## src/rtl/ex_mem_stage.sv

```systemverilog
// ex_mem_stage: EX/MEM pipeline register with a valid/ready handshake on both
// sides, bubble-gated memory/writeback controls and an EX-stage forwarding tap.
//
// Build option:
//   EX_MEM_SKID_EN  defined   -> one-entry skid buffer; in_ready is a register
//                                equal to !skid_valid, so out_ready never
//                                reaches in_ready combinationally.
//                   undefined -> single output register; in_ready is
//                                out_ready || !out_valid (capacity 1 entry).
module ex_mem_stage #(
  parameter int DATA_W = 32,
  parameter int RD_W   = 5
) (
  input  logic              CLK,
  input  logic              RST,
  input  logic              flush,
  input  logic              in_valid,
  output logic              in_ready,
  input  logic [1:0]        MEM_Signal,
  input  logic [1:0]        MEM_WB_Signal,
  input  logic [DATA_W-1:0] ALUOut,
  input  logic [DATA_W-1:0] DataBusB,
  input  logic [RD_W-1:0]   EX_Reg_RD,
  output logic              out_valid,
  input  logic              out_ready,
  output logic              EX_MEM_Read_Con,
  output logic              EX_MEM_Write_Con,
  output logic              EX_MEM_MEMtoReg,
  output logic              EX_MEM_RegWre,
  output logic [DATA_W-1:0] EX_MEM_ALUOut,
  output logic [DATA_W-1:0] EX_MEM_DataBusB,
  output logic [RD_W-1:0]   EX_MEM_Reg_RD,
  output logic              fwd_en,
  output logic [RD_W-1:0]   fwd_rd,
  output logic [DATA_W-1:0] fwd_data
);

  // One pipeline entry: memory/writeback controls plus its data.
  typedef struct packed {
    logic              rd_en;
    logic              wr_en;
    logic              mem_to_reg;
    logic              reg_wre;
    logic [DATA_W-1:0] alu_out;
    logic [DATA_W-1:0] bus_b;
    logic [RD_W-1:0]   rd;
  } entry_t;

  entry_t in_entry;
  entry_t out_q;
  logic   out_valid_q;
  logic   accept;
  logic   out_load;

  assign in_entry = '{
    rd_en:      MEM_Signal[1],
    wr_en:      MEM_Signal[0],
    mem_to_reg: MEM_WB_Signal[1],
    reg_wre:    MEM_WB_Signal[0],
    alu_out:    ALUOut,
    bus_b:      DataBusB,
    rd:         EX_Reg_RD
  };

  // The output register may take a new entry when empty or emptying this cycle.
  assign out_load = !out_valid_q || out_ready;

`ifdef EX_MEM_SKID_EN
  entry_t skid_q;
  logic   skid_valid_q;
  logic   in_ready_q;

  // in_ready comes straight from a flop that tracks !skid_valid.
  assign in_ready = in_ready_q;
  assign accept   = in_valid && in_ready_q;

  // Output register plus skid entry; the skid entry always drains first.
  always_ff @(posedge CLK or negedge RST) begin
    if (!RST) begin
      // NOTE: the data fields are reset too, because reset must leave every
      // EX_MEM_* output at 0, not just the valid flags.
      out_valid_q  <= 1'b0;
      out_q        <= '0;
      skid_valid_q <= 1'b0;
      skid_q       <= '0;
      in_ready_q   <= 1'b1;
    end else if (flush) begin
      // Flush wins over accept and transfer-out; held data is left as is.
      out_valid_q  <= 1'b0;
      skid_valid_q <= 1'b0;
      in_ready_q   <= 1'b1;
    end else if (out_load) begin
      if (skid_valid_q) begin
        // in_ready is low while the skid is full, so no accept can collide.
        out_q        <= skid_q;
        out_valid_q  <= 1'b1;
        skid_valid_q <= 1'b0;
        in_ready_q   <= 1'b1;
      end else begin
        // NOTE: non-blocking assignments so every flop samples pre-edge values.
        out_valid_q <= accept;
        if (accept) out_q <= in_entry;
      end
    end else if (accept) begin
      // Output is stalled: park the new entry in the skid buffer.
      skid_q       <= in_entry;
      skid_valid_q <= 1'b1;
      in_ready_q   <= 1'b0;
    end
  end
`else
  // Without a skid buffer the stage can accept only when the output frees up.
  assign in_ready = out_ready || !out_valid_q;
  assign accept   = in_valid && in_ready;

  // Single output register; flush wins over accept and transfer-out.
  always_ff @(posedge CLK or negedge RST) begin
    if (!RST) begin
      out_valid_q <= 1'b0;
      out_q       <= '0;
    end else if (flush) begin
      out_valid_q <= 1'b0;
    end else if (out_load) begin
      out_valid_q <= accept;
      if (accept) out_q <= in_entry;
    end
  end
`endif

  // Side-effecting controls are gated to 0 while no entry is held (bubble);
  // MEMtoReg and the data fields simply keep their last value.
  assign out_valid        = out_valid_q;
  assign EX_MEM_Read_Con  = out_valid_q & out_q.rd_en;
  assign EX_MEM_Write_Con = out_valid_q & out_q.wr_en;
  assign EX_MEM_RegWre    = out_valid_q & out_q.reg_wre;
  assign EX_MEM_MEMtoReg  = out_q.mem_to_reg;
  assign EX_MEM_ALUOut    = out_q.alu_out;
  assign EX_MEM_DataBusB  = out_q.bus_b;
  assign EX_MEM_Reg_RD    = out_q.rd;

  // A load's result is not available in EX/MEM, and r0 is never forwarded.
  assign fwd_en   = out_valid_q & out_q.reg_wre & ~out_q.rd_en & (|out_q.rd);
  assign fwd_rd   = out_q.rd;
  assign fwd_data = out_q.alu_out;

endmodule

```

## config.mk

```make
export PLATFORM = ihp-sg13g2
export DESIGN_NAME = ex_mem_stage
export DESIGN_NICKNAME = d
export VERILOG_FILES = /design/src/rtl/ex_mem_stage.sv
export SDC_FILE = /design/constraint.sdc
export NUM_CORES = 1
export LEC_CHECK = 0
export BUFFER_PORTS_ARGS = -buffer_cell sg13g2_buf_2
export CAP_MARGIN = 20
export CORE_ASPECT_RATIO = 1.25
export CORE_MARGIN = 17
export CORE_UTILIZATION = 45
export CTS_CLUSTER_DIAMETER = 30
export DETAILED_ROUTE_END_ITERATION = 8
export GPL_ROUTABILITY_DRIVEN = 0
export GPL_TIMING_DRIVEN = 0
export PLACE_DENSITY = 0.87
export SLEW_MARGIN = 20
export SYNTH_ARGS = -nofsm -noshare
export SYNTH_HDL_FRONTEND = slang
export SYNTH_SLANG_ARGS = --single-unit
export TNS_END_PERCENT = 50
```

## constraint.sdc

```tcl
create_clock -name CLK -period 1.4 [get_ports CLK]
set_input_delay 0.07 -clock CLK [delete_from_list [all_inputs] [get_ports CLK]]
set_output_delay 0.07 -clock CLK [all_outputs]
set_load 0.1 [all_outputs]
```

==> flow_summary.ini <==
[route]
ant_nets = 0
wl_metal2_um = 9770
via_count = 2864
drt-vias-per-instance = 4.92
top_layer = Metal4
dr_wl_metal3_um = 5870
first_pass_iters = 6
dr_wl_metal4_um = 517
wl_per_cell_um = 27.8
drt_wl_total_um = 16200
drc = 0
dr.first_iter.drc_count = 140

[critical_path]
startpoint_type = input port
reg2reg_slack_ns = 0.11
worstPathMaxFanout = 8
worstPathArrival_ns = 1.54
worstRegToRegCells = 7
critPathCaptureType = flop
rr_startpoint = out_valid
required_ns = 1.61
timing.rr.end = EX_MEM_Reg_RD[1]
critical_path_class = input port to flop

[cts]
cts_root_buffer = buf_4
clock_sinks = 74
numCtsBuffers = 17
h-tree-depth = 4
tritoncts = built
cts_buffer_depth = 2
clkLatencyLatePin_ns = 0.33
cts.clk_slew.worst_paths_ns = 0.03

[power]
p_int_mw = 4.97
ir_drop_mv = 9.11
p_switching_mw = 2.90
power_frac_clock = 0.180
leakage_nw = 343
total_power_mw = 7.87
p_sw_frac = 0.369
power_frac_seq = 0.433
p_per_area_nw_per_um2 = 808
combinationalPowerShare = 0.387

[global_routing]
antenna_found_initial = 0
grt_pass1_wl_um = 23900
grt_start_max_net_pins = 17
grt_remaining_overflow = 0
grt_pass1_vias = 3065
track_usage = 0.0982

[floorplanning]
die_y_um = 165
die_w_um = 139
start_util = 0.461
num_rows = 34
die_area_sq_um = 23000
ios = 191
taps = 0
fp.coreArea_sq_um = 13400

[sta]
timing_hold_violations_final = 0
max_freq_ghz = 0.751
setup_violations = 0
tightest_slew_ns = 0.243
final-max-slew-violation-count = 0
drv_fanout = 1
finalCriticalPeriod_ns = 1.33
min_period_over_period = 0.952
max-slew-margin-rel = 0.903
rsz0062_at_grt = no
finalWorstSetupSlack_ns = 0.0678
skew_ns = 0.00418

[synthesis]
syn_inst = 273
synth_compound_gate_area_share = 0.00146
synth.most_common_cell = buf_1
syn_nets = 351
avgSynthCellArea_sq_um = 22.7
post-synth-top-area-fraction = 0.585
synth_xor_area_frac = 0
synth_simple_gate_area_frac = 0.0143
netlist_area_sq_um = 6200
synth_comb_area_leader = multiplexers
synth.area.mux_share = 0.215
synth_commonest_cells = buf_1, dfrbpq_1, mux2_1
synth_seq_area_share = 0.585
yosys_warnings = 1
synthDistinctLibCells = 14
synth_top_area_cell = dfrbpq_1
synth_area_leaders = dfrbpq_1, mux2_1, buf_1
synthFlopType = dfrbpq_1
synth-seq-cells = 74

[finish]
ff_latch_area_sq_um = 3630
area_growth_pct = 57.2
layout-drive-gt1-share = 0.383
finalNetCount = 656
diodes = 0
instances_no_fill = 582
fin_util = 0.724
multi_input_area_sq_um = 1440
fillers = 534

[place]
port_buffers = 190
hpwl_um = 11400
dpl.cell_count = 484
place_ws_ns = -0.223

[outcome]
outcome = finished, violations left
violations = max-fanout violations

[min_path]
hp-class = input port to asynchronous set/reset pin

[flow_run]
cap_viol_max_count = 0
layer usage:
layer   GRT usage  vias up
Metal5          0        -
Metal4    0.00584        0
Metal3      0.128       62
Metal2      0.283     1327
Metal1          -     1475
sequential cells by signal, summed over array words and instances, names as in the netlist:
name	flops
EX_MEM_DataBusB	32
EX_MEM_ALUOut	32
EX_MEM_Reg_RD	5
EX_MEM_MEMtoReg	1
out_valid	1
out_q	3
power by group through the flow:
stage	logic, mW	registers [mW]	clock network [mW]
6_report	3.05	3.41	1.42
5_1_grt	3.13	3.44	1.55
4_1_cts	3.03	3.40	1.45
3_5_place_dp	2.90	3.42	0
3_3_place_gp	2.85	3.41	0
2_1_floorplan	2.31	3.39	0
critical path: stages:
cell	delay, ns
dlygate4sd3_1	0.38
buf_2	0.09
nor2b_1	0.07
and2_2	0.14
buf_16	0.08
buf_4	0.17
buf_16	0.11
buf_1	0.21
mux2_1	0.21
worst max path at each step:
| stage | from | to | slack [ns] |
|---|---|---|---|
| 4_1_cts | out_valid | EX_MEM_ALUOut[23] | 0.10 |
| 5_1_grt | flush | EX_MEM_ALUOut[3] | 0.03 |
| 2_1_floorplan | out_valid | EX_MEM_MEMtoReg | 0.09 |
| 6_report | flush | EX_MEM_Reg_RD[1] | 0.07 |
| 3_3_place_gp | RST | EX_MEM_DataBusB[0] | 0.20 |
| 3_5_place_dp | out_valid | EX_MEM_ALUOut[29] | -0.22 |
through the flow:
stage / area [sq um] / hold slack (ns) / setup TNS [ns]
6_report: 9740 / 0.159 / 0
5_1_grt: 9740 / 0.159 / 0
4_1_cts: 9740 / 0.158 / 0
3_5_place_dp: 8080 / 0.204 / -8.18
3_3_place_gp: 7930 / 0.195 / 0
2_1_floorplan: 6210 / 0.123 / 0
area by class of cell:
| type | count | share of cell area |
|---|---|---|
| clock buffers | 17 | 0.0402 |
| clock inverters | 6 | 0.00335 |
| multi-input cells | 83 | 0.147 |
| plain buffers | 114 | 0.116 |
| flip-flops and latches | 74 | 0.372 |
| inverters | 2 | 0.00112 |
| repair buffers | 286 | 0.319 |
what timing repair did:
item	CTS	global route
hold buffers	75	0
endpoints found under the hold margin	74	0
gates resized for setup	2	0
setup endpoints to repair	40	0
setup buffers	0	0
kinds of logic (layout without fill, tap and decap cells):
| group | Yosys count | after routing |
|---|---|---|
| multiplexers | 73 | 73 |
| AO/OA/AOI/OAI | 1 | 1 |
| AND/OR/NAND/NOR | 9 | 9 |
| buffers and inverters | 116 | 425 |
| flip-flops | 74 | 74 |
placed cells by master (no fill, tap or decap), types with 3 or more instances in the layout:
cell | synthesis | layout
buf_1 | 106 | 126
buf_16 | 8 | 8
buf_2 | 0 | 190
buf_8 | 0 | 16
dfrbpq_1 | 74 | 73
dlygate4sd3_1 | 0 | 75
inv_1 | 2 | 8
mux2_1 | 70 | 70
mux2_2 | 3 | 3
Power figures use the tool's default switching activity.
